This design was run with a modified .lib file in place of the original IHP SG13G2 PDK's. Gate delays, capacitances and power were changed (see the excerpt below), so these are not the results of the original IHP SG13G2. The PDK's .lef, .gds and wire RC files are unchanged.

--- src/rtl/keypad_scan_4x4.sv ---
// 4x4 passive key-matrix scanner: row multiplexing, 2-flop column sync, per-scan debounce, one strobe per press.
// Optional auto-repeat of the held key is built only when KEYPAD_AUTOREPEAT_EN is defined.
module keypad_scan_4x4 #(
  parameter int SCAN_DIV       = 20000,
  parameter int DEBOUNCE_SCANS = 4,
  parameter int REPEAT_SCANS   = 25
) (
  input  logic       clk,
  input  logic       rst,
  input  logic [3:0] col,
  output logic [3:0] row,
  output logic [3:0] key_code,
  output logic       key_valid,
  output logic       key_down
);

  localparam int PRE_W = $clog2(SCAN_DIV);
  localparam int CNT_W = $clog2(DEBOUNCE_SCANS + 1);
  localparam logic [PRE_W-1:0] PRE_LAST = PRE_W'(SCAN_DIV - 1);
  localparam logic [CNT_W-1:0] CNT_ONE  = CNT_W'(1);
  localparam logic [CNT_W-1:0] CNT_DONE = CNT_W'(DEBOUNCE_SCANS);

  if (SCAN_DIV < 4 || DEBOUNCE_SCANS < 1 || DEBOUNCE_SCANS > 15 ||
      REPEAT_SCANS < 1 || REPEAT_SCANS > 255) begin : g_param_check
    $error("keypad_scan_4x4: parameter out of range");
  end

  typedef enum logic [1:0] {ST_IDLE, ST_CONFIRM, ST_HELD, ST_RELEASE} state_t;

  function automatic logic [3:0] row_drive(input logic [1:0] idx);
    case (idx)
      2'd0:    row_drive = 4'b1110;
      2'd1:    row_drive = 4'b1101;
      2'd2:    row_drive = 4'b1011;
      2'd3:    row_drive = 4'b0111;
      default: row_drive = 4'b1110;
    endcase
  endfunction

  function automatic logic [2:0] count_low(input logic [3:0] v);
    count_low = 3'd0;
    for (int i = 0; i < 4; i++) begin
      count_low = count_low + {2'b00, ~v[i]};
    end
  endfunction

  function automatic logic [1:0] first_low(input logic [3:0] v);
    first_low = 2'd0;
    for (int i = 3; i >= 0; i--) begin
      if (!v[i]) begin
        first_low = 2'(i);
      end else begin
        first_low = first_low;
      end
    end
  endfunction

  logic [3:0]       col_meta_r, col_sync_r;
  logic [PRE_W-1:0] pre_r;
  logic [1:0]       row_idx_r;
  logic [3:0]       row_r;
  logic [1:0]       hit_r;
  logic [3:0]       first_r;
  state_t           state_r, state_s;
  logic [CNT_W-1:0] cnt_r, cnt_s;
  logic [3:0]       cand_r, cand_s;
  logic [3:0]       key_code_r, key_code_s;
  logic             key_valid_r, key_valid_s;
  logic             key_down_r, key_down_s;

  logic             tick_s, end_scan_s;
  logic [2:0]       scan_total_s;
  logic [3:0]       scan_code_s;
  logic             scan_none_s, scan_one_s;
  logic [CNT_W-1:0] cnt_inc_s;

`ifdef KEYPAD_AUTOREPEAT_EN
  localparam int REP_W = $clog2(REPEAT_SCANS + 1);
  localparam logic [REP_W-1:0] REP_DONE = REP_W'(REPEAT_SCANS);
  logic [REP_W-1:0] rep_r, rep_s;
`endif

  assign tick_s       = (pre_r == PRE_LAST);
  assign end_scan_s   = tick_s && (row_idx_r == 2'd3);
  assign scan_total_s = {1'b0, hit_r} + count_low(col_sync_r);
  // The first hit of the scan wins; lower rows are visited first.
  assign scan_code_s  = (hit_r == 2'd0) ? {row_idx_r, first_low(col_sync_r)} : first_r;
  assign scan_none_s  = (scan_total_s == 3'd0);
  assign scan_one_s   = (scan_total_s == 3'd1);
  assign cnt_inc_s    = cnt_r + CNT_ONE;

  // Two-flop synchronizer for the asynchronous column lines.
  always_ff @(posedge clk or negedge rst) begin
    if (!rst) begin
      col_meta_r <= 4'b1111;
      col_sync_r <= 4'b1111;
    end else begin
      col_meta_r <= col;
      col_sync_r <= col_meta_r;
    end
  end

  // Row-slot prescaler and row drive walk.
  always_ff @(posedge clk or negedge rst) begin
    if (!rst) begin
      pre_r     <= '0;
      row_idx_r <= 2'd0;
      row_r     <= 4'b1110;
    end else if (tick_s) begin
      pre_r     <= '0;
      row_idx_r <= row_idx_r + 2'd1;
      row_r     <= row_drive(row_idx_r + 2'd1);
    end else begin
      pre_r     <= pre_r + PRE_W'(1);
    end
  end

  // Per-scan hit accumulator, saturating at two hits (MULTI).
  always_ff @(posedge clk or negedge rst) begin
    if (!rst) begin
      hit_r   <= 2'd0;
      first_r <= 4'd0;
    end else if (end_scan_s) begin
      hit_r   <= 2'd0;
      first_r <= 4'd0;
    end else if (tick_s) begin
      hit_r   <= (scan_total_s >= 3'd2) ? 2'd2 : scan_total_s[1:0];
      first_r <= scan_code_s;
    end else begin
      hit_r   <= hit_r;
      first_r <= first_r;
    end
  end

  // Debounce FSM next-state logic, evaluated only on scan completion.
  always_comb begin
    state_s     = state_r;
    cnt_s       = cnt_r;
    cand_s      = cand_r;
    key_code_s  = key_code_r;
    key_valid_s = 1'b0;
    key_down_s  = key_down_r;
`ifdef KEYPAD_AUTOREPEAT_EN
    rep_s       = rep_r;
`endif
    if (end_scan_s) begin
      case (state_r)
        ST_IDLE: begin
          if (scan_one_s) begin
            cand_s = scan_code_s;
            if (CNT_ONE == CNT_DONE) begin
              state_s     = ST_HELD;
              cnt_s       = '0;
              key_code_s  = scan_code_s;
              key_valid_s = 1'b1;
              key_down_s  = 1'b1;
`ifdef KEYPAD_AUTOREPEAT_EN
              rep_s       = '0;
`endif
            end else begin
              state_s = ST_CONFIRM;
              cnt_s   = CNT_ONE;
            end
          end else begin
            state_s = ST_IDLE;
          end
        end
        ST_CONFIRM: begin
          if (scan_one_s && (scan_code_s == cand_r)) begin
            if (cnt_inc_s == CNT_DONE) begin
              state_s     = ST_HELD;
              cnt_s       = '0;
              key_code_s  = cand_r;
              key_valid_s = 1'b1;
              key_down_s  = 1'b1;
`ifdef KEYPAD_AUTOREPEAT_EN
              rep_s       = '0;
`endif
            end else begin
              cnt_s = cnt_inc_s;
            end
          end else begin
            state_s = ST_IDLE;
            cnt_s   = '0;
          end
        end
        ST_HELD: begin
          if (scan_none_s) begin
            if (CNT_ONE == CNT_DONE) begin
              state_s    = ST_IDLE;
              cnt_s      = '0;
              key_down_s = 1'b0;
            end else begin
              state_s = ST_RELEASE;
              cnt_s   = CNT_ONE;
            end
          end else begin
`ifdef KEYPAD_AUTOREPEAT_EN
            if (rep_r + REP_W'(1) == REP_DONE) begin
              rep_s       = '0;
              key_valid_s = 1'b1;
            end else begin
              rep_s = rep_r + REP_W'(1);
            end
`else
            state_s = ST_HELD;
`endif
          end
        end
        ST_RELEASE: begin
          if (scan_none_s) begin
            if (cnt_inc_s == CNT_DONE) begin
              state_s    = ST_IDLE;
              cnt_s      = '0;
              key_down_s = 1'b0;
            end else begin
              cnt_s = cnt_inc_s;
            end
          end else begin
            state_s = ST_HELD;
            cnt_s   = '0;
`ifdef KEYPAD_AUTOREPEAT_EN
            rep_s   = '0;
`endif
          end
        end
        default: begin
          state_s    = ST_IDLE;
          cnt_s      = '0;
          key_down_s = 1'b0;
        end
      endcase
    end else begin
      state_s = state_r;
    end
  end

  // Debounce FSM state and registered outputs.
  always_ff @(posedge clk or negedge rst) begin
    if (!rst) begin
      state_r     <= ST_IDLE;
      cnt_r       <= '0;
      cand_r      <= 4'd0;
      key_code_r  <= 4'd0;
      key_valid_r <= 1'b0;
      key_down_r  <= 1'b0;
`ifdef KEYPAD_AUTOREPEAT_EN
      rep_r       <= '0;
`endif
    end else begin
      state_r     <= state_s;
      cnt_r       <= cnt_s;
      cand_r      <= cand_s;
      key_code_r  <= key_code_s;
      key_valid_r <= key_valid_s;
      key_down_r  <= key_down_s;
`ifdef KEYPAD_AUTOREPEAT_EN
      rep_r       <= rep_s;
`endif
    end
  end

  assign row       = row_r;
  assign key_code  = key_code_r;
  assign key_valid = key_valid_r;
  assign key_down  = key_down_r;

endmodule

--- config.mk ---
export PLATFORM = ihp-sg13g2
export DESIGN_NAME = keypad_scan_4x4
export DESIGN_NICKNAME = d
export VERILOG_FILES = /design/src/rtl/keypad_scan_4x4.sv
export SDC_FILE = /design/constraint.sdc
export NUM_CORES = 1
export LEC_CHECK = 0
export BUFFER_PORTS_ARGS = -buffer_cell sg13g2_buf_2
export CORE_MARGIN = 20
export CORE_UTILIZATION = 50
export CTS_BUF_LIST = sg13g2_buf_16
export DETAILED_ROUTE_END_ITERATION = 12
export GPL_ROUTABILITY_DRIVEN = 0
export LIB_FILES = /design/modified/sg13g2_stdcell_typ_1p20V_25C.lib
export PLACE_DENSITY = 0.78
export RECOVER_POWER = 50
export SYNTH_ARGS = -nofsm -noshare
export SYNTH_HDL_FRONTEND = slang
export SYNTH_SLANG_ARGS = --single-unit
--- constraint.sdc ---
create_clock -name clk -period 1.85 [get_ports clk]
set_input_delay 0.0925 -clock clk [delete_from_list [all_inputs] [get_ports clk]]
set_output_delay 0.0925 -clock clk [all_outputs]
set_load 0.03 [all_outputs]
--- ihp-sg13g2_excerpts/config.mk ---
# From ihp-sg13g2/config.mk (excerpt)
# The design's config.mk overrides what is set with ?=.
export DONT_USE_CELLS += \
sg13g2_lgcp_1 \
sg13g2_sighold \
sg13g2_slgcp_1 \
sg13g2_dfrbp_2
export MIN_ROUTING_LAYER    ?= Metal2
export MAX_ROUTING_LAYER    ?= Metal5
--- ihp-sg13g2_excerpts/tech.lef ---
# From ihp-sg13g2/lef/sg13g2_tech.lef (excerpt)
LAYER Metal1
  TYPE ROUTING ;
  DIRECTION HORIZONTAL ;
  PITCH 0.42 ;
  WIDTH 0.16 ;
END Metal1
LAYER Metal2
  TYPE ROUTING ;
  DIRECTION VERTICAL ;
  PITCH 0.48 ;
  WIDTH 0.20 ;
END Metal2
LAYER Metal3
  TYPE ROUTING ;
  DIRECTION HORIZONTAL ;
  PITCH 0.42 ;
  WIDTH 0.20 ;
END Metal3
LAYER Metal4
  TYPE ROUTING ;
  DIRECTION VERTICAL ;
  PITCH 0.48 ;
  WIDTH 0.20 ;
END Metal4
LAYER Metal5
  TYPE ROUTING ;
  DIRECTION HORIZONTAL ;
  PITCH 0.42 ;
  WIDTH 0.20 ;
END Metal5
# From ihp-sg13g2/lef/sg13g2_stdcell.lef (excerpt)
SITE CoreSite
  CLASS CORE ;
  SIZE 0.48 BY 3.78 ;
END CoreSite
--- ihp-sg13g2_excerpts/setRC.tcl ---
# From ihp-sg13g2/setRC.tcl (excerpt)
# Resistance in kohm and capacitance in pF, per um of wire. Final timing uses extracted values instead.
set_layer_rc -layer Metal2 -resistance 2.53519E-03 -capacitance 1.69121E-04
set_layer_rc -layer Metal3 -resistance 1.54329E-03 -capacitance 1.82832E-04
set_layer_rc -layer Metal4 -resistance 6.31424E-04 -capacitance 1.66454E-04
set_layer_rc -layer Metal5 -resistance 6.84051E-04 -capacitance 8.57431E-05
set_wire_rc -signal -resistance 2.07259E-03 -capacitance 1.73072E-04
set_wire_rc -clock -resistance 2.48603E-03 -capacitance 1.44812E-04
--- ihp-sg13g2_excerpts/modified/cells.lib ---
/* modified .lib: these are not the original PDK's values */
/* Excerpt of the modified library that the flow read. It holds, for a selection of cell families,
   the type with the most instances after synthesis of the first run. Some cells of the worst setup
   path after synthesis of the first run are included. Delay tables are given for some arcs of that
   path, cut to the rows and columns near its slews and loads. Of an arc's conditions, only those
   that set its delay on the path are kept. The other tables are samples, cut to their first index
   points. Other cells, attributes and tables are omitted. */
/* /design/modified/sg13g2_stdcell_typ_1p20V_25C.lib (modified) */
library (sg13g2_stdcell_typ_1p20V_25C) {
  delay_model : table_lookup;
  capacitive_load_unit (1,pf);
  leakage_power_unit : "1pW";
  time_unit : "1ns";
  voltage_unit : "1V";
  nom_voltage : 1.2;
  power_lut_template (POWER_7x7ds1) {
    variable_1 : input_transition_time;
    variable_2 : total_output_net_capacitance;
  }
  lu_table_template (TIMING_DELAY_7x7ds1) {
    variable_1 : input_net_transition;
    variable_2 : total_output_net_capacitance;
  }
  power_lut_template (passive_POWER_7x1ds1) {
    variable_1 : input_transition_time;
  }
  cell (sg13g2_a21oi_1) {
    area : 9.072;
    cell_leakage_power : 74.41;
    pin (Y) {
      direction : "output";
      function : "!((A1*A2)+B1)";
      max_capacitance : 0.3;
    }
    pin (A1) {
      direction : "input";
      capacitance : 0.00301392;
    }
    pin (A2) {
      direction : "input";
      capacitance : 0.00304949;
    }
    pin (B1) {
      direction : "input";
      capacitance : 0.00287829;
    }
  }
  cell (sg13g2_a22oi_1) {
    area : 10.8486;
    pin (Y) {
      direction : "output";
      function : "!((A1*A2)+(B1*B2))";
      max_capacitance : 0.3;
      timing () {
        related_pin : "A2";
        timing_sense : negative_unate;
        timing_type : combinational;
        when : "(A1 * B1)";
        cell_fall (TIMING_DELAY_7x7ds1) {
          index_1 ("0.0186, 0.0966, 0.174");
          index_2 ("0.001, 0.0234");
          values ( \
            "0.0449955, 0.133317", \
            "0.0730711, 0.168036", \
            "0.0921716, 0.19841" \
          );
        }
      }
    }
    pin (A1) {
      direction : "input";
      capacitance : 0.00310361;
    }
    pin (A2) {
      direction : "input";
      capacitance : 0.00309569;
    }
    pin (B1) {
      direction : "input";
      capacitance : 0.00303787;
    }
    pin (B2) {
      direction : "input";
      capacitance : 0.00301539;
    }
  }
  cell (sg13g2_and4_1) {
    area : 14.5152;
    cell_leakage_power : 80.5118;
    pin (X) {
      direction : "output";
      function : "(A*B*C*D)";
      max_capacitance : 0.3;
      timing () {
        related_pin : "A";
        timing_sense : positive_unate;
        timing_type : combinational;
        cell_rise (TIMING_DELAY_7x7ds1) {
          index_1 ("0.0186, 0.0966");
          index_2 ("0.001, 0.0234");
          values ( \
            "0.0944399, 0.163219", \
            "0.119404, 0.188753" \
          );
        }
      }
    }
    pin (A) {
      direction : "input";
      capacitance : 0.00267784;
    }
    pin (B) {
      direction : "input";
      capacitance : 0.00282024;
    }
    pin (C) {
      direction : "input";
      capacitance : 0.00281504;
    }
    pin (D) {
      direction : "input";
      capacitance : 0.00282404;
    }
  }
  cell (sg13g2_buf_1) {
    area : 7.2576;
    cell_leakage_power : 84.9441;
    pin (X) {
      direction : "output";
      function : "A";
      max_capacitance : 0.3;
    }
    pin (A) {
      direction : "input";
      capacitance : 0.00242183;
    }
  }
  cell (sg13g2_buf_4) {
    area : 14.5152;
    pin (X) {
      direction : "output";
      function : "A";
      max_capacitance : 1.2;
      timing () {
        related_pin : "A";
        timing_sense : positive_unate;
        timing_type : combinational;
        cell_fall (TIMING_DELAY_7x7ds1) {
          index_1 ("0.0186, 0.0966, 0.174");
          index_2 ("0.001, 0.0936");
          values ( \
            "0.0730602, 0.148176", \
            "0.116819, 0.193114", \
            "0.145694, 0.224431" \
          );
        }
      }
    }
    pin (A) {
      direction : "input";
      capacitance : 0.0039613;
    }
  }
  cell (sg13g2_dfrbpq_1) {
    area : 48.9888;
    cell_leakage_power : 408.413;
    pin (Q) {
      direction : "output";
      function : "IQ";
      max_capacitance : 0.3;
      timing () {
        related_pin : "CLK";
        timing_sense : non_unate;
        timing_type : rising_edge;
        cell_fall (TIMING_DELAY_7x7ds1) {
          index_1 ("0.0186, 0.0966");
          index_2 ("0.001, 0.0234, 0.039");
          values ( \
            "0.197485, 0.267671, 0.311976", \
            "0.245624, 0.315972, 0.360452" \
          );
        }
      }
    }
    pin (CLK) {
      direction : "input";
      capacitance : 0.0026312;
      internal_power () {
        rise_power (passive_POWER_7x1ds1) {
          index_1 ("0.0186, 0.0966, 0.174");
          values ( \
            "0.00640714, 0.00618309, 0.0061984" \
          );
        }
      }
    }
    pin (D) {
      direction : "input";
      capacitance : 0.00134864;
    }
    pin (RESET_B) {
      direction : "input";
      capacitance : 0.00483233;
    }
    ff (IQ,IQN) {
      clear : "RESET_B'";
      clocked_on : "CLK";
      next_state : "D";
    }
  }
  cell (sg13g2_inv_1) {
    area : 5.4432;
    cell_leakage_power : 42.8422;
    pin (Y) {
      direction : "output";
      function : "!(A)";
      max_capacitance : 0.3;
      timing () {
        related_pin : "A";
        timing_sense : negative_unate;
        timing_type : combinational;
        cell_rise (TIMING_DELAY_7x7ds1) {
          index_1 ("0.0186, 0.0966");
          index_2 ("0.001, 0.0234");
          values ( \
            "0.0215929, 0.0891417", \
            "0.0418251, 0.133748" \
          );
        }
      }
    }
    pin (A) {
      direction : "input";
      capacitance : 0.0029248;
    }
  }
  cell (sg13g2_mux2_1) {
    area : 18.144;
    cell_leakage_power : 201.998;
    pin (X) {
      direction : "output";
      function : "(!S*A0)+(S*A1)";
      max_capacitance : 0.3;
      timing () {
        related_pin : "S";
        timing_sense : negative_unate;
        timing_type : combinational;
        when : "(A0 * !A1)";
        cell_rise (TIMING_DELAY_7x7ds1) {
          index_1 ("0.0186, 0.0966, 0.174");
          index_2 ("0.001, 0.0234");
          values ( \
            "0.124807, 0.199588", \
            "0.160772, 0.235666", \
            "0.183139, 0.258004" \
          );
        }
      }
      internal_power () {
        related_pin : "S";
        rise_power (POWER_7x7ds1) {
          index_1 ("0.0186, 0.0966, 0.174");
          index_2 ("0.001, 0.0234");
          values ( \
            "0.00835063, 0.00870078", \
            "0.0082666, 0.00859899", \
            "0.00823789, 0.00850515" \
          );
        }
      }
    }
    pin (A0) {
      direction : "input";
      capacitance : 0.0035313;
    }
    pin (A1) {
      direction : "input";
      capacitance : 0.00366345;
    }
    pin (S) {
      direction : "input";
      capacitance : 0.00641389;
    }
  }
  cell (sg13g2_nand2_1) {
    area : 7.2576;
    cell_leakage_power : 34.1232;
    pin (Y) {
      direction : "output";
      function : "!(A*B)";
      max_capacitance : 0.3;
    }
    pin (A) {
      direction : "input";
      capacitance : 0.0032611;
    }
    pin (B) {
      direction : "input";
      capacitance : 0.00336528;
    }
  }
  cell (sg13g2_nand3_1) {
    area : 9.072;
    pin (Y) {
      direction : "output";
      function : "!(A*B*C)";
      max_capacitance : 0.3;
      timing () {
        related_pin : "A";
        timing_sense : negative_unate;
        timing_type : combinational;
        cell_fall (TIMING_DELAY_7x7ds1) {
          index_1 ("0.0186, 0.0966, 0.174");
          index_2 ("0.001, 0.0234");
          values ( \
            "0.0307507, 0.12617", \
            "0.0485944, 0.151957", \
            "0.0599432, 0.17663" \
          );
        }
      }
    }
    pin (A) {
      direction : "input";
      capacitance : 0.00325414;
    }
    pin (B) {
      direction : "input";
      capacitance : 0.00340072;
    }
    pin (C) {
      direction : "input";
      capacitance : 0.00336646;
    }
  }
  cell (sg13g2_nor2_1) {
    area : 7.2576;
    cell_leakage_power : 38.1448;
    pin (Y) {
      direction : "output";
      function : "!(A+B)";
      max_capacitance : 0.3;
    }
    pin (A) {
      direction : "input";
      capacitance : 0.00349678;
    }
    pin (B) {
      direction : "input";
      capacitance : 0.00335692;
    }
  }
  cell (sg13g2_nor4_2) {
    area : 21.7728;
    pin (Y) {
      direction : "output";
      function : "!(A+B+C+D)";
      max_capacitance : 0.6;
      timing () {
        related_pin : "C";
        timing_sense : negative_unate;
        timing_type : combinational;
        cell_rise (TIMING_DELAY_7x7ds1) {
          index_1 ("0.0186, 0.0966");
          index_2 ("0.001, 0.0468");
          values ( \
            "0.0832555, 0.33352", \
            "0.1048, 0.357292" \
          );
        }
      }
    }
    pin (A) {
      direction : "input";
      capacitance : 0.00662271;
    }
    pin (B) {
      direction : "input";
      capacitance : 0.00657473;
    }
    pin (C) {
      direction : "input";
      capacitance : 0.00652287;
    }
    pin (D) {
      direction : "input";
      capacitance : 0.00636407;
    }
  }
  cell (sg13g2_o21ai_1) {
    area : 9.072;
    cell_leakage_power : 64.5864;
    pin (Y) {
      direction : "output";
      function : "!((A1+A2)*B1)";
      max_capacitance : 0.3;
      timing () {
        related_pin : "A1";
        timing_sense : negative_unate;
        timing_type : combinational;
        cell_rise (TIMING_DELAY_7x7ds1) {
          index_1 ("0.0186, 0.0966, 0.174");
          index_2 ("0.001, 0.0234");
          values ( \
            "0.0681783, 0.2281", \
            "0.0972553, 0.261153", \
            "0.116162, 0.28944" \
          );
        }
      }
    }
    pin (A1) {
      direction : "input";
      capacitance : 0.00374242;
    }
    pin (A2) {
      direction : "input";
      capacitance : 0.00370807;
    }
    pin (B1) {
      direction : "input";
      capacitance : 0.00356269;
    }
  }
  cell (sg13g2_or2_1) {
    area : 9.072;
    cell_leakage_power : 52.8517;
    pin (X) {
      direction : "output";
      function : "(A+B)";
      max_capacitance : 0.3;
      timing () {
        related_pin : "A";
        timing_sense : positive_unate;
        timing_type : combinational;
        cell_fall (TIMING_DELAY_7x7ds1) {
          index_1 ("0.0186, 0.0966, 0.174");
          index_2 ("0.001, 0.0234, 0.039");
          values ( \
            "0.0797463, 0.135343, 0.166327", \
            "0.104996, 0.1613, 0.192311", \
            "0.122632, 0.180383, 0.211633" \
          );
        }
      }
    }
    pin (A) {
      direction : "input";
      capacitance : 0.00246875;
    }
    pin (B) {
      direction : "input";
      capacitance : 0.00229712;
    }
  }
  cell (sg13g2_xnor2_1) {
    area : 14.5152;
    cell_leakage_power : 153.866;
    pin (Y) {
      direction : "output";
      function : "!(A^B)";
      max_capacitance : 0.3;
      timing () {
        related_pin : "A";
        timing_sense : non_unate;
        timing_type : combinational;
        cell_rise (TIMING_DELAY_7x7ds1) {
          index_1 ("0.0186, 0.0966, 0.174");
          index_2 ("0.001, 0.0234, 0.039");
          values ( \
            "0.070171, 0.240475, 0.356488", \
            "0.1057, 0.281972, 0.398454", \
            "0.127771, 0.317813, 0.435301" \
          );
        }
      }
      internal_power () {
        related_pin : "B";
        rise_power (POWER_7x7ds1) {
          index_1 ("0.0186, 0.0966, 0.174");
          index_2 ("0.001, 0.0234");
          values ( \
            "0.0047728, 0.00475296", \
            "0.00457048, 0.00466507", \
            "0.00457383, 0.00467344" \
          );
        }
      }
    }
    pin (A) {
      direction : "input";
      capacitance : 0.0069148;
    }
    pin (B) {
      direction : "input";
      capacitance : 0.00625862;
    }
  }
}
(results with the modified .lib)
Word level (Yosys, flattened, before mapping):

Cells that the tools add are included.

* flip-flop bits (word level): 50
* output and inout port bits: 10
* input bits: 6
* logic and storage cells: 91

* add/subtract/negate cells: 7
* $lt $le $gt $ge: 1
* reductions and logical operators: 13
* muxes and demuxes: 34
* equal/unequal tests: 19
* bitwise gates (word level): 4

Operators with widths (number)
* $mux W2: 11
* $pmux W4 S4: 1
* $add A15 B1 Y15 const B: 1
* $eq A15 B15 Y1 const B: 1
* $mux W15: 1
* $mux W3: 5
* $mux W4: 3
* $ne A2 B2 Y1 const B: 6
* $pmux W3 S4: 1
* $eq A2 B2 Y1 const B: 5
* $mux W1: 10
* $reduce_and A3 Y1: 3
* $pmux W2 S4: 1
* $logic_not A2 Y1: 3
* $ne A3 B3 Y1 const B: 2
* $reduce_and A6 Y1: 1
* $eq A2 B1 Y1 const B: 2
* $eq A4 B4 Y1: 1
* $not A1 Y1: 4
* $reduce_and A4 Y1: 1
* $reduce_bool A2 Y1: 2
* $add A2 B1 Y3: 1
* $add A2 B3 Y3: 1
* $add A3 B1 Y3: 1
* 9 further kinds: 10

Longest topological paths before layout:

Gate-level depths: netlist of the first run.

* word-level depth: 10
* mapped depth: 9
* mapped depth without buffers: 6

Worst setup path before layout of the first run:

OpenSTA, ideal clock, no wires.

* path kind: register to register
* start: register hit_r[0]
* end: register key_code_r[0] (netlist: key_code[0])
* slack: 0.427 ns
* required time: 1.695 ns
* data arrival time: 1.269 ns
* setup time: 0.155 ns
* stages on the path, launching flop included: 10
* path buffers: 3
* period minus slack after synthesis: 1.423 ns
* cells stage by stage: dfrbpq_1 -> or2_1 -> buf_4 -> nor4_2 -> a22oi_1 -> a221oi_1 -> buf_2 -> nand3_1 -> buf_4 -> mux2_1

* word-level cells in the longest chain between the ends: 5
* elaborated cells on any way between the ends: 7
* those cells by class: add/sub (1); eq/ne (2); mux (1); reduce/logical (3)

RTL lines
* start, declared: RTL line 62 `logic [1:0] hit_r;`
* start signal, assigned: RTL line 127 `hit_r <= (scan_total_s >= 3'd2) ? 2'd2 : scan_total_s[1:0];`
* start signal, assigned: RTL line 130 `hit_r <= hit_r;`
* branches (longest 3 deep; another with $add A2 B3 Y3)
* $logic_and A1 B1 Y1 *: RTL line 169 `if (scan_one_s && (scan_code_s == cand_r)) begin`
* $reduce_and A4 Y1 (no source line) *
* end signal, assigned: RTL line 254 `key_code_r <= key_code_s;`
* end, declared: RTL line 67 `logic [3:0] key_code_r, key_code_s;`

Every way passes the cells marked *.
A chain may end at the register's enable or synchronous reset.

Worst setup path after layout of the first run:

* start: register hit_r[0]
* end: register state_r[0]

* word-level cells in the longest chain between the ends: 6
* elaborated cells on any way between the ends: 15
* those cells by class: add/sub (1); eq/ne (4); mux (6); reduce/logical (4)

RTL lines
* branches (longest 6 deep; another with $add A2 B3 Y3)
* end signal, assigned: RTL line 251 `state_r <= state_s;`
* end, declared: RTL line 64 `state_t state_r, state_s;`

Parallel ways; which one is timed is not known.

The excerpt's cells in the synthesized netlist of the first run:

Cells by type
* dfrbpq_1: number 50, area of all instances 2449.4 um2
* inv_1: number 25, area of all instances 136.1 um2
* nand2_1: number 17, area of all instances 123.4 um2
* nor2_1: number 15, area of all instances 108.9 um2
* nand3_1: number 13, area of all instances 117.9 um2
* o21ai_1: number 13, area of all instances 117.9 um2
* xnor2_1: number 11, area of all instances 159.7 um2
* mux2_1: number 10, area of all instances 181.4 um2
* a21oi_1: number 10, area of all instances 90.7 um2
* a22oi_1: number 6, area of all instances 65.1 um2
* and4_1: number 5, area of all instances 72.6 um2
* buf_1: number 5, area of all instances 36.3 um2
* buf_4: number 3, area of all instances 43.5 um2
* nor4_2: number 2, area of all instances 43.5 um2
* or2_1: number 2, area of all instances 18.1 um2
* types not in the excerpt (15): number 57, area of all instances 665.9 um2
* total: number 244, area of all instances 4430.5 um2

Cell delays on the worst setup path before layout of the first run:

OpenSTA, ideal clock, no wires.

* path kind: register to register
* clock arrival at the launching flip-flop: 0.0000 ns

Arc by arc
* dfrbpq_1: timing arc CLK to Q, edges rise to fall, slew at the input 0.0000 ns, load 0.0215 pF, arc delay 0.2501 ns
* or2_1: timing arc A to X, edges fall to fall, slew at the input 0.0936 ns, load 0.0038 pF, arc delay 0.1110 ns
* buf_4: timing arc A to X, edges fall to fall, slew at the input 0.0268 ns, load 0.0328 pF, arc delay 0.1035 ns
* nor4_2: timing arc C to Y, edges fall to rise, slew at the input 0.0465 ns, load 0.0062 pF, arc delay 0.1196 ns
* a22oi_1: timing arc A2 to Y, edges rise to fall, slew at the input 0.1087 ns, load 0.0030 pF, arc delay 0.0845 ns
* a221oi_1: timing arc A2 to Y, edges fall to rise, slew at the input 0.0552 ns, load 0.0028 pF, arc delay 0.1389 ns
* buf_2: timing arc A to X, edges rise to rise, slew at the input 0.0989 ns, load 0.0260 pF, arc delay 0.1558 ns
* nand3_1: timing arc A to Y, edges rise to fall, slew at the input 0.0768 ns, load 0.0038 pF, arc delay 0.0567 ns
* buf_4: timing arc A to X, edges fall to fall, slew at the input 0.0460 ns, load 0.0286 pF, arc delay 0.1110 ns
* mux2_1: timing arc S to X, edges fall to rise, slew at the input 0.0436 ns, load 0.0013 pF, arc delay 0.1375 ns

* data arrival time: 1.2686 ns
* required time: 1.6951 ns
* slack: 0.4265 ns

(results with the modified .lib)
==> impl_summary.log, run 1 <==
INFO  metric post_route_cells_drive_above_1_share = 0.0578
INFO  metric grt_pass1_wl = 10700 µm
INFO  metric worst_skew_pair.late_latency = 0.20 ns
INFO  metric ys_seq_area_frac = 0.553
INFO  metric globalRouteOverflowTotal = 0
INFO  metric numClockSinks = 50
INFO  metric cts.htree.levels = 3
INFO  metric first_global_vias = 1887
INFO  metric cp-start-kind = flop
INFO  metric post_synthesis_to_final_layout_area_growth = 12.2%
INFO  metric postLayoutCoreUtil = 0.585
INFO  metric grt.total_usage = 0.0532
INFO  metric p_leak = 199 nW
INFO  metric initial_core_utilization = 0.522
INFO  metric critPathCaptureType = flop
INFO  metric cts_repair_resize_count = 0
INFO  metric cts.path.max_buffers = 2
INFO  metric final_max_slew_viols = 0
INFO  metric worst_setup_slack_post_dpl = 0.310 ns
INFO  metric die_width = 134 µm
INFO  metric die_h = 134 µm
INFO  metric metal3_length = 2880 µm
INFO  metric synth-warning-count = 1
INFO  metric die-area = 18000 µm²
INFO  metric port-buffer-count = 15
INFO  metric route.detailed.drc = 0
INFO  metric post_drt_wl_per_cell = 22.8 µm
INFO  metric worstMarginPinSlew = 0.352 ns
INFO  metric postSynth.topFlopCell = dfrbpq_1
INFO  metric synthesis.nets = 250
INFO  metric ys_seq_elements = 50
INFO  metric final_critical_path_setup_slack = 0.294 ns
INFO  metric critical_path_required = 1.87 ns
INFO  metric post_synth_inst_count = 244
INFO  metric crit_path_top_delay_cell = dfrbpq_1
INFO  metric cts_tree = done
INFO  metric final_net_count = 279
INFO  metric placeableCoreArea = 8490 µm²
INFO  metric starting_drt_drc_count = 100
INFO  metric timing.fmax = 643 MHz
INFO  metric path_class = flop to flop
INFO  metric vdd_ir_drop_max = 3290 µV
INFO  metric drv.max_cap_violation_count = 0
INFO  metric antenna_found_initial = 0
INFO  metric first_pass_iters = 4
INFO  metric crit_top_cell = a221oi_1
INFO  metric highest_layer = Metal5
INFO  metric tritoncts.num_buffers = 9
INFO  metric ordered_list_of_cells_on_the_worst_path = or2_1 -> nor3_1 -> a22oi_1 -> a221oi_1 -> buf_1 -> o21ai_1 -> a221oi_1
INFO  metric ys_types = 30
INFO  metric num_tap_cells = 0
INFO  metric power.total = 1.63 mW
INFO  metric io_pins = 16
INFO  metric remaining_number_of_nets_flagged_by_the_antenna_check_after_routing = 0
INFO  metric filler_cell_count = 427
INFO  metric layout_min_cycle_time = 1.56 ns
INFO  metric synth.most_common_cell = dfrbpq_1
INFO  metric num_rows = 24
INFO  metric cts_hold_buf = 0
INFO  metric diodes = 0
INFO  metric worst_slew_margin = 0.860
INFO  metric totalNegativeSetupSlack = 0 ns
INFO  metric post_cts.repair.setup_buffers = 0
INFO  metric yosys.area.top_type_share = 0.553
INFO  metric dpl.hpwl = 4780 µm
INFO  metric post_synth_most_frequent_cells = dfrbpq_1 (50), inv_1 (25), nand2_1 (17)
INFO  metric avgSynthCellArea = 18.2 µm²
INFO  metric status = complete, no violations
INFO  metric clock_pin_slew_on_the_worst_setup_and_hold_paths = 0.03 ns
INFO  metric synthesis.area = 4430 µm²
INFO  metric number_of_max_fanout_violations_in_the_final_report = 0
INFO  metric post-synth-top-area-cell = dfrbpq_1
INFO  metric routed_wirelength = 6310 µm
INFO  metric ys_top_cells_by_area = dfrbpq_1 (55%), mux2_1 (4.1%), xnor2_1 (3.6%)
INFO  metric grt_start_max_net_pins = 9
INFO  metric rrSetupSlack = 0.29 ns
INFO  metric crit_path_max_fanout = 7
INFO  metric fin_skew = 0.00252 ns
INFO  metric timing.final.hold_violations = 0
INFO  metric number_of_failing_setup_endpoints_in_the_final_timing_report = 0
INFO  metric detailroute.via_count = 1783
INFO  metric fin_area = 4970 µm²
INFO  metric rsz_0062_raised_after_global_routing = no
INFO  metric wl_metal2 = 3280 µm
INFO  metric worstPathArrival = 1.58 ns
INFO  metric layout_worst_path_cycle_share = 0.841
INFO  metric place_area = 4550 µm²
INFO  metric power_density = 328 nW/µm²
INFO  metric min_path_type = input port to flop
INFO  metric cts_root_buf = buf_16
INFO  metric cpPeakStageDelay = 0.28 ns
INFO  metric avgViaCountPerCell = 6.44
INFO  metric dr_wl_metal4 = 141 µm
==> area by class of cell <==
class	count	area (µm²)	area share
Multi-Input combinational cell	159	1730	0.349
Clock inverter	6	32.7	0.00657
Sequential cell	50	2450	0.493
Inverter	25	136	0.0274
Clock buffer	9	408	0.0821
Timing Repair Buffer	28	210	0.0424
==> power by group <==
group | switching [mW] | total [mW] | internal [mW]
clock | 0.316 | 0.735 | 0.419
sequential | 0.00523 | 0.850 | 0.845
combinational | 0.0319 | 0.0435 | 0.0116
total | 0.353 | 1.63 | 1.28
==> worst paths after layout <==
kind | startpoint | to | cells past startpoint
max in group asynchronous | rst | first_r[0] | 3
worst min register to register | col_meta_r[3] | col_sync_r[3] | 0
min in group asynchronous | rst | pre_r[0] | 1
worst min-delay path | col[0] | col_meta_r[0] | 2
worst max-delay path | hit_r[0] | state_r[0] | 7
worst max register to register | hit_r[0] | state_r[0] | 7
==> critical path, delay by kind of cell, from the launching register on <==
family	cells	cell delay (ns)
simple gates	2	0.36
compound gates	4	0.52
buf+inv	1	0.22
flops	1	0.28
==> layout by cell type (no fill, tap or decap) <==
| cell | n |
|---|---|
| dfrbpq_1 | 50 |
| inv_1 | 31 |
| buf_1 | 24 |
| nand2_1 | 17 |
| nor2_1 | 15 |
| nand3_1 | 13 |
| o21ai_1 | 13 |
| xnor2_1 | 11 |
| nor3_1 | 10 |
| a21oi_1 | 10 |
| mux2_1 | 10 |
| xor2_1 | 9 |
| buf_16 | 9 |
| nand4_1 | 6 |
| a22oi_1 | 6 |
| and4_1 | 5 |
| and3_1 | 5 |
| a21o_1 | 5 |
| nand2b_1 | 4 |
| nor4_1 | 4 |
| a221oi_1 | 4 |
| buf_2 | 4 |
| and2_1 | 3 |
| nor4_2 | 2 |
| or2_1 | 2 |
| nor2b_1 | 2 |
| nor2_2 | 1 |
| nand3b_1 | 1 |
| or3_1 | 1 |
==> state kept, by name, summed over array words and instances (netlist names) <==
register    cells
pre_r          15
cand_r          4
col_meta_r      4
col_sync_r      4
first_r         4
key_code        4
row             4
cnt_r           3
hit_r           2
row_idx_r       2
state_r         2
key_down        1
key_valid       1
==> per-stage QoR <==
stage                     instances  hold slack (ns)
after floorplan                 244            0.154
after global placement          262            0.222
after detailed placement        262            0.224
after CTS                       277          0.00673
after global routing            277          0.00689
final                           277           0.0204
==> kinds of logic (layout without fill, tap and decap cells) <==
group,count (synthesis),count (layout),share of synthesized area
simple gates,91,91,0.195
flops,50,50,0.553
buf+inv,35,68,0.0561
mux,10,10,0.0410
compound gates,38,38,0.0892
xor+xnor,20,20,0.0655
==> layer usage <==
metal,track usage,up-vias
Metal2,0.133,808
Metal1,-,948
Metal3,0.0860,25
Metal5,0,-
Metal4,0,2
Note: power is estimated with default switching activity, not from simulation.
==> run 2: changes to the inputs <==
--- a/config.mk
+++ b/config.mk
@@ -5,6 +5,7 @@
 export SDC_FILE = /design/constraint.sdc
 export NUM_CORES = 1
 export LEC_CHECK = 0
+export ABC_AREA = 1
 export BUFFER_PORTS_ARGS = -buffer_cell sg13g2_buf_2
 export CORE_MARGIN = 20
 export CORE_UTILIZATION = 50
==> constraint.sdc (replaced) <==
create_clock -name clk -period 1.5 [get_ports clk]
set_input_delay 0.075 -clock clk [delete_from_list [all_inputs] [get_ports clk]]
set_output_delay 0.075 -clock clk [all_outputs]
set_load 0.03 [all_outputs]
(results with the modified .lib)
==> run 2 against run 1 <==
Design area is 3.4% higher. Largest cell class unchanged. Largest power group unchanged. Critical path depth up 3. Fmax increased by 8.6%. Clock skew up 0.00061 ns.
==> impl_summary.log, run 2 <==
INFO  metric status = complete, no violations
INFO  metric tritoncts.num_buffers = 9
INFO  metric cts.htree.levels = 3
INFO  metric synth_xor_xnor_area_share = 0.0324
INFO  metric placeableCoreArea = 8530 µm²
INFO  metric fin_skew = 0.00313 ns
INFO  metric cts.path.max_buffers = 2
INFO  metric p_leak = 184 nW
INFO  metric cts_root_buf = buf_16
INFO  metric diodes = 0
INFO  metric clock_pin_slew_on_the_worst_setup_and_hold_paths = 0.03 ns
INFO  metric io_pins = 16
INFO  metric ys_seq_area_frac = 0.547
INFO  metric num_rows = 24
INFO  metric muxShareOfSynthArea = 0
INFO  metric postSynth.topFlopCell = dfrbpq_1
INFO  metric avgSynthCellArea = 15.0 µm²
INFO  metric timing.fmax = 698 MHz
INFO  metric max_reg_flops = 15
INFO  metric worstMarginPinSlew = 0.261 ns
INFO  metric yosys.area.top_type_share = 0.547
INFO  metric die-area = 18100 µm²
INFO  metric die_h = 135 µm
INFO  metric worstPathArrival = 1.46 ns
INFO  metric layout.cells.most_common_list = nand2_1 (87), inv_1 (53), dfrbpq_1 (50), nand3_1 (24), buf_1 (20)
INFO  metric drv.max_cap_violation_count = 0
INFO  metric crit_path_max_fanout = 8
INFO  metric starting_drt_drc_count = 119
INFO  metric first_global_vias = 1957
INFO  metric dpl.hpwl = 4870 µm
INFO  metric initial_core_utilization = 0.524
INFO  metric route.detailed.drc = 0
INFO  metric synth-warning-count = 1
INFO  metric critPathCaptureType = flop
INFO  metric detailroute.via_count = 1911
INFO  metric layout_commonest_cell = nand2_1
INFO  metric final_net_count = 343
INFO  metric min_hold_slack = 0.00846 ns
INFO  metric layout_worst_path_cycle_share = 0.956
INFO  metric first_pass_iters = 4
INFO  metric grt_pass1_wl = 10900 µm
INFO  metric final_max_slew_viols = 0
INFO  metric globalRouteOverflowTotal = 0
INFO  metric cp-start-kind = flop
INFO  metric grt.total_usage = 0.0532
INFO  metric critical_path_required = 1.53 ns
INFO  metric ys_seq_elements = 50
INFO  metric path_class = flop to flop
INFO  metric final_critical_path_setup_slack = 0.0665 ns
INFO  metric post_synthesis_to_final_layout_area_growth = 14.8%
INFO  metric timing.final.hold_violations = 0
INFO  metric post_cts.repair.setup_buffers = 0
INFO  metric synth_comb_area_leader = simple AND/OR/NAND/NOR gates
INFO  metric totalNegativeSetupSlack = 0 ns
INFO  metric worst_setup_slack_post_dpl = 0.106 ns
INFO  metric synth.most_common_cell = nand2_1
INFO  metric num_tap_cells = 0
INFO  metric number_of_failing_setup_endpoints_in_the_final_timing_report = 0
INFO  metric antenna_found_initial = 0
INFO  metric post_synth_most_frequent_cells = nand2_1 (86), dfrbpq_1 (50), inv_1 (47)
INFO  metric port-buffer-count = 15
INFO  metric registers.top_by_ff_count = pre_r
INFO  metric number_of_max_fanout_violations_in_the_final_report = 0
INFO  metric grt_start_max_net_pins = 9
INFO  metric post-synth-top-area-cell = dfrbpq_1
INFO  metric die_width = 135 µm
INFO  metric synth_simple_gate_area_share = 0.307
INFO  metric cts_tree = done
INFO  metric routed_wirelength = 6590 µm
INFO  metric synthesis.area = 4480 µm²
INFO  metric power_density = 393 nW/µm²
INFO  metric post_drt_wl_per_cell = 19.3 µm
INFO  metric worst_skew_pair.late_latency = 0.20 ns
INFO  metric min_path_type = input port to flop
INFO  metric ys_types = 25
INFO  metric worst_slew_margin = 0.896
INFO  metric post_route_cells_drive_above_1_share = 0.0909
INFO  metric synthesis.nets = 304
INFO  metric avgViaCountPerCell = 5.60
INFO  metric vdd_ir_drop_max = 3180 µV
INFO  metric layout_min_cycle_time = 1.43 ns
INFO  metric post_synth_inst_count = 298
INFO  metric rsz_0062_raised_after_global_routing = no
INFO  metric compound_gate_portion_of_the_synthesized_area = 0.0422
INFO  metric numClockSinks = 50
INFO  metric ys_top_cells_by_area = dfrbpq_1 (55%), nand2_1 (14%), inv_1 (5.7%)
INFO  metric remaining_number_of_nets_flagged_by_the_antenna_check_after_routing = 0
-- run 2: changes by cell type after synthesis, sizes merged, moves of 6 or more --
cell	delta
a21oi	-8
inv	+26
buf	-8
nand2b	+10
nand3	+11
mux2	-10
nor3	-8
nand2	+74
xor2	-7
a22oi	-6
-- run 2: routing by layer --
layer | wire length, µm | share of wire | vias to the layer above | GRT usage
Metal4 | 161 | 0.024 | 0 | 0
Metal2 | 3610 | 0.55 | 837 | 0.137
Metal1 | - | - | 1051 | -
Metal3 | 2820 | 0.43 | 23 | 0.0825
Metal5 | 0 | 0 | - | 0
-- run 2: cells by family (layout without fill, tap and decap cells) --
| family | after synthesis | count (layout) |
|---|---|---|
| compound gates | 20 | 20 |
| buf+inv | 53 | 96 |
| xor+xnor | 10 | 10 |
| flops | 50 | 50 |
| simple gates | 165 | 165 |
-- run 2: repair_timing --
action	CTS	global route
gates resized for setup	0	0
hold buffers	3	0
endpoints found under the setup margin	0	0
hold endpoints to repair	3	0
-- run 2: cell type report --
type                            instances  area [µm²]
Clock buffer                            9         408
Fill cell                             466        3390
Multi-Input combinational cell        195        1700
Inverter                               51         288
Sequential cell                        50        2450
Clock inverter                          6        32.7
Timing Repair Buffer                   30         258
-- run 2: worst paths after layout --
check / from / end / slack, ns / cells past startpoint
worst max-delay path: pre_r[0] / cand_r[3] / 0.07 / 10
worst min-delay path: col[0] / col_meta_r[0] / 0.008 / 2
worst max register to register: pre_r[0] / cand_r[3] / 0.07 / 10
worst min register to register: col_meta_r[0] / col_sync_r[0] / 0.25 / 0
max in group asynchronous: rst / row_idx_r[1] / 0.68 / 3
min in group asynchronous: rst / cand_r[0] / 0.18 / 1
-- run 2: worst max-delay path, stage by stage, from the launching register on --
cell and delay [ns]:
dfrbpq_1 0.27, nand2_1 0.08, nor2b_2 0.10, nand2_2 0.06, nor2b_2 0.12, nand3_1 0.15, nor2_2 0.15, inv_2 0.08
nor2_2 0.15, nand2b_1 0.07, o21ai_1 0.04
-- run 2: stage by stage --
step | total power, mW | utilization | instance area (µm²) | cells
after floorplan | 1.08 | - | 4480 | 298
after global placement | 1.11 | 0.547 | 4670 | 323
after detailed placement | 1.11 | 0.547 | 4670 | 323
after CTS | 2.04 | 0.605 | 5160 | 341
after global routing | 2.09 | 0.602 | 5140 | 341
final | 2.02 | 0.602 | 5140 | 341
-- run 2: power by group --
group / switching (mW) / internal (mW) / total (mW)
Clock: 0.395 / 0.517 / 0.913
Combinational: 0.0418 / 0.0178 / 0.0596
Sequential: 0.00343 / 1.04 / 1.05
Total: 0.440 / 1.58 / 2.02
==> run 3: changes to the inputs <==
--- a/config.mk
+++ b/config.mk
@@ -7,7 +7,6 @@
 export LEC_CHECK = 0
 export ABC_AREA = 1
 export BUFFER_PORTS_ARGS = -buffer_cell sg13g2_buf_2
-export CORE_MARGIN = 20
 export CORE_UTILIZATION = 50
 export CTS_BUF_LIST = sg13g2_buf_16
 export DETAILED_ROUTE_END_ITERATION = 12
(results with the modified .lib)
==> run 3 against run 2 <==
Critical path depth down 1. Sequential share of layout area down 0.48 points. Die area down 7.3%. Combinational power up 1%. Core utilization up 0.62 points. Cell count up 1.8%. Flip-flop and latch count unchanged. Non-clock buffer count up 6. Total power up 0.39%. Critical path type unchanged. Critical endpoint is now cand_r[0].
==> impl_summary.log, run 3 (same netlist as run 2, synthesis figures left out) <==
INFO  metric grt_start_max_net_pins = 9
INFO  metric min_path_type = input port to async pin
INFO  metric first_pass_iters = 4
INFO  metric die_width = 130 µm
INFO  metric final_critical_path_setup_slack = 0.161 ns
INFO  metric number_of_failing_setup_endpoints_in_the_final_timing_report = 0
INFO  metric crit_path_max_fanout = 8
INFO  metric worst_setup_slack_post_dpl = 0.116 ns
INFO  metric layout_min_cycle_time = 1.34 ns
INFO  metric cp-start-kind = flop
INFO  metric p_clk_frac = 0.454
INFO  metric power.sequential.fraction = 0.516
INFO  metric path_class = flop to flop
INFO  metric clock_pin_slew_on_the_worst_setup_and_hold_paths = 0.03 ns
INFO  metric final_net_count = 349
INFO  metric drv.max_cap_violation_count = 0
INFO  metric avgViaCountPerCell = 5.49
INFO  metric detailroute.via_count = 1905
INFO  metric numClockSinks = 50
INFO  metric worstPathArrival = 1.37 ns
INFO  metric rsz_0062_raised_after_global_routing = no
INFO  metric ordered_list_of_cells_on_the_worst_path = inv_1 -> nand4_1 -> nor3_1 -> nand3_1 -> nor2_2 -> inv_2 -> nor2_2 -> nand2_1 -> o21ai_1
INFO  metric grt_pass1_wl = 10800 µm
INFO  metric p_int = 1.58 mW
INFO  metric layout_worst_path_cycle_share = 0.892
INFO  metric post_route_cells_drive_above_1_share = 0.0865
INFO  metric registers.top_by_ff_count = pre_r
INFO  metric route.detailed.drc = 0
INFO  metric post_drt_wl_per_cell = 18.6 µm
INFO  metric cts_root_buf = buf_16
INFO  metric cts_repair_resize_count = 0
INFO  metric remaining_number_of_nets_flagged_by_the_antenna_check_after_routing = 0
INFO  metric first_global_vias = 1971
INFO  metric diodes = 0
INFO  metric die-area = 16800 µm²
INFO  metric cts_tree = done
INFO  metric starting_drt_drc_count = 59
INFO  metric timing.fmax = 747 MHz
INFO  metric rrSetupSlack = 0.16 ns
INFO  metric post_synthesis_to_final_layout_area_growth = 16.0%
INFO  metric placeableCoreArea = 8530 µm²
INFO  metric crit_path_top_delay_cell = dfrbpq_1
INFO  metric crit_top_cell = nor2_2
INFO  metric dpl.hpwl = 4790 µm
INFO  metric power_density = 390 nW/µm²
INFO  metric cpPeakStageDelay = 0.27 ns
INFO  metric tritoncts.num_buffers = 9
INFO  metric filler_cell_count = 452
INFO  metric r2r.worst_path.cells = 9
INFO  metric globalRouteOverflowTotal = 0
INFO  metric critical_path.reg2reg.endpoint = cand_r[0]
INFO  metric totalNegativeSetupSlack = 0 ns
INFO  metric antenna_found_initial = 0
INFO  metric vdd_ir_drop_max = 4040 µV
INFO  metric number_of_max_fanout_violations_in_the_final_report = 0
INFO  metric cts.htree.levels = 3
INFO  metric power.switching_fraction = 0.221
INFO  metric critPathCaptureType = flop
INFO  metric routed_wirelength = 6460 µm
INFO  metric p_leak = 183 nW
INFO  metric port-buffer-count = 15
INFO  metric worst_skew_pair.late_latency = 0.20 ns
INFO  metric worst_slew_margin = 0.894
INFO  metric final_max_slew_viols = 0
INFO  metric critical_path_required = 1.53 ns
INFO  metric layout.cells.most_common_list = nand2_1 (86), inv_1 (53), dfrbpq_1 (50), buf_1 (27), nand3_1 (24)
INFO  metric timing.final.hold_violations = 0
INFO  metric io_pins = 16
INFO  metric max_reg_flops = 15
INFO  metric num_tap_cells = 0
INFO  metric initial_core_utilization = 0.524
INFO  metric cts.path.max_buffers = 2
INFO  metric p_sw = 0.447 mW
INFO  metric die_h = 130 µm
INFO  metric r2r_start = pre_r[13]
INFO  metric fin_skew = 0.00202 ns
INFO  metric num_rows = 24
INFO  metric grt.total_usage = 0.0559
INFO  metric share_comb_of_total_power = 0.030
INFO  metric worstMarginPinSlew = 0.266 ns
INFO  metric status = complete, no violations
INFO  metric postLayoutCoreUtil = 0.608
INFO  metric layout_commonest_cell = nand2_1
run 3: cell types whose count changed in the layout (fill, tap and decap cells not counted), sizes merged:
cell / before / now
dlygate4sd3: 3 / 4
buf: 36 / 41
run 3: critical path, delay by kind of cell, from the launching register on:
family,cells,cell delay [ns]
and+or+nand+nor,6,0.70
AOI/OAI and AO/OA,1,0.04
buffers and inverters,2,0.16
DFF,1,0.27
run 3: final cells by class:
type,instances,area (µm²),share of cell area
inverter,51,288,0.0556
multi-input combinational,195,1710,0.329
clock buffer,9,408,0.0786
sequential,50,2450,0.472
clock inverter,6,32.7,0.00629
timing repair buffer,36,307,0.0590
run 3: how the worst max path moves through the flow:
| stage | cells past startpoint | end | slack [ns] | startpoint |
|---|---|---|---|---|
| floorplan | 11 | pre_r[14] | 0.30 | pre_r[0] |
| global placement | 10 | cand_r[2] | 0.20 | pre_r[0] |
| detailed placement | 10 | cand_r[0] | 0.12 | pre_r[0] |
| CTS | 10 | cand_r[0] | 0.11 | pre_r[0] |
| global route | 10 | cand_r[2] | 0.008 | pre_r[0] |
| finish | 9 | cand_r[0] | 0.16 | pre_r[13] |
run 3: repair_timing:
action / CTS / global route
setup buffers: 0 / 3
setup endpoints to repair: 0 / 4
hold endpoints to repair: 4 / 0
hold buffers: 4 / 0
run 3: power groups by stage:
stage | registers [mW] | logic (mW) | clock network, mW
2_1_floorplan | 1.05 | 0.0287 | 0
3_3_place_gp | 1.05 | 0.0549 | 0
3_5_place_dp | 1.05 | 0.0563 | 0
4_1_cts | 1.05 | 0.0610 | 0.937
5_1_grt | 1.05 | 0.0682 | 0.989
6_report | 1.05 | 0.0603 | 0.920
run 3: stage by stage:
step                      total power, mW  hold slack, ns  cell area [µm²]  std cells
final                                2.03           0.235             5190        347
after global routing                 2.10           0.248             5190        347
after CTS                            2.04           0.145             5190        344
after detailed placement             1.11           0.204             4680        325
after global placement               1.11           0.203             4680        325
after floorplan                      1.08           0.136             4480        298
run 3: layer usage:
metal | wire length [µm] | part of all wire | GRT usage | vias up
Metal4 | 200 | 0.031 | 0 | 0
Metal2 | 3490 | 0.54 | 0.146 | 787
Metal1 | - | - | - | 1071
Metal5 | 0 | 0 | 0 | -
Metal3 | 2770 | 0.43 | 0.0851 | 47
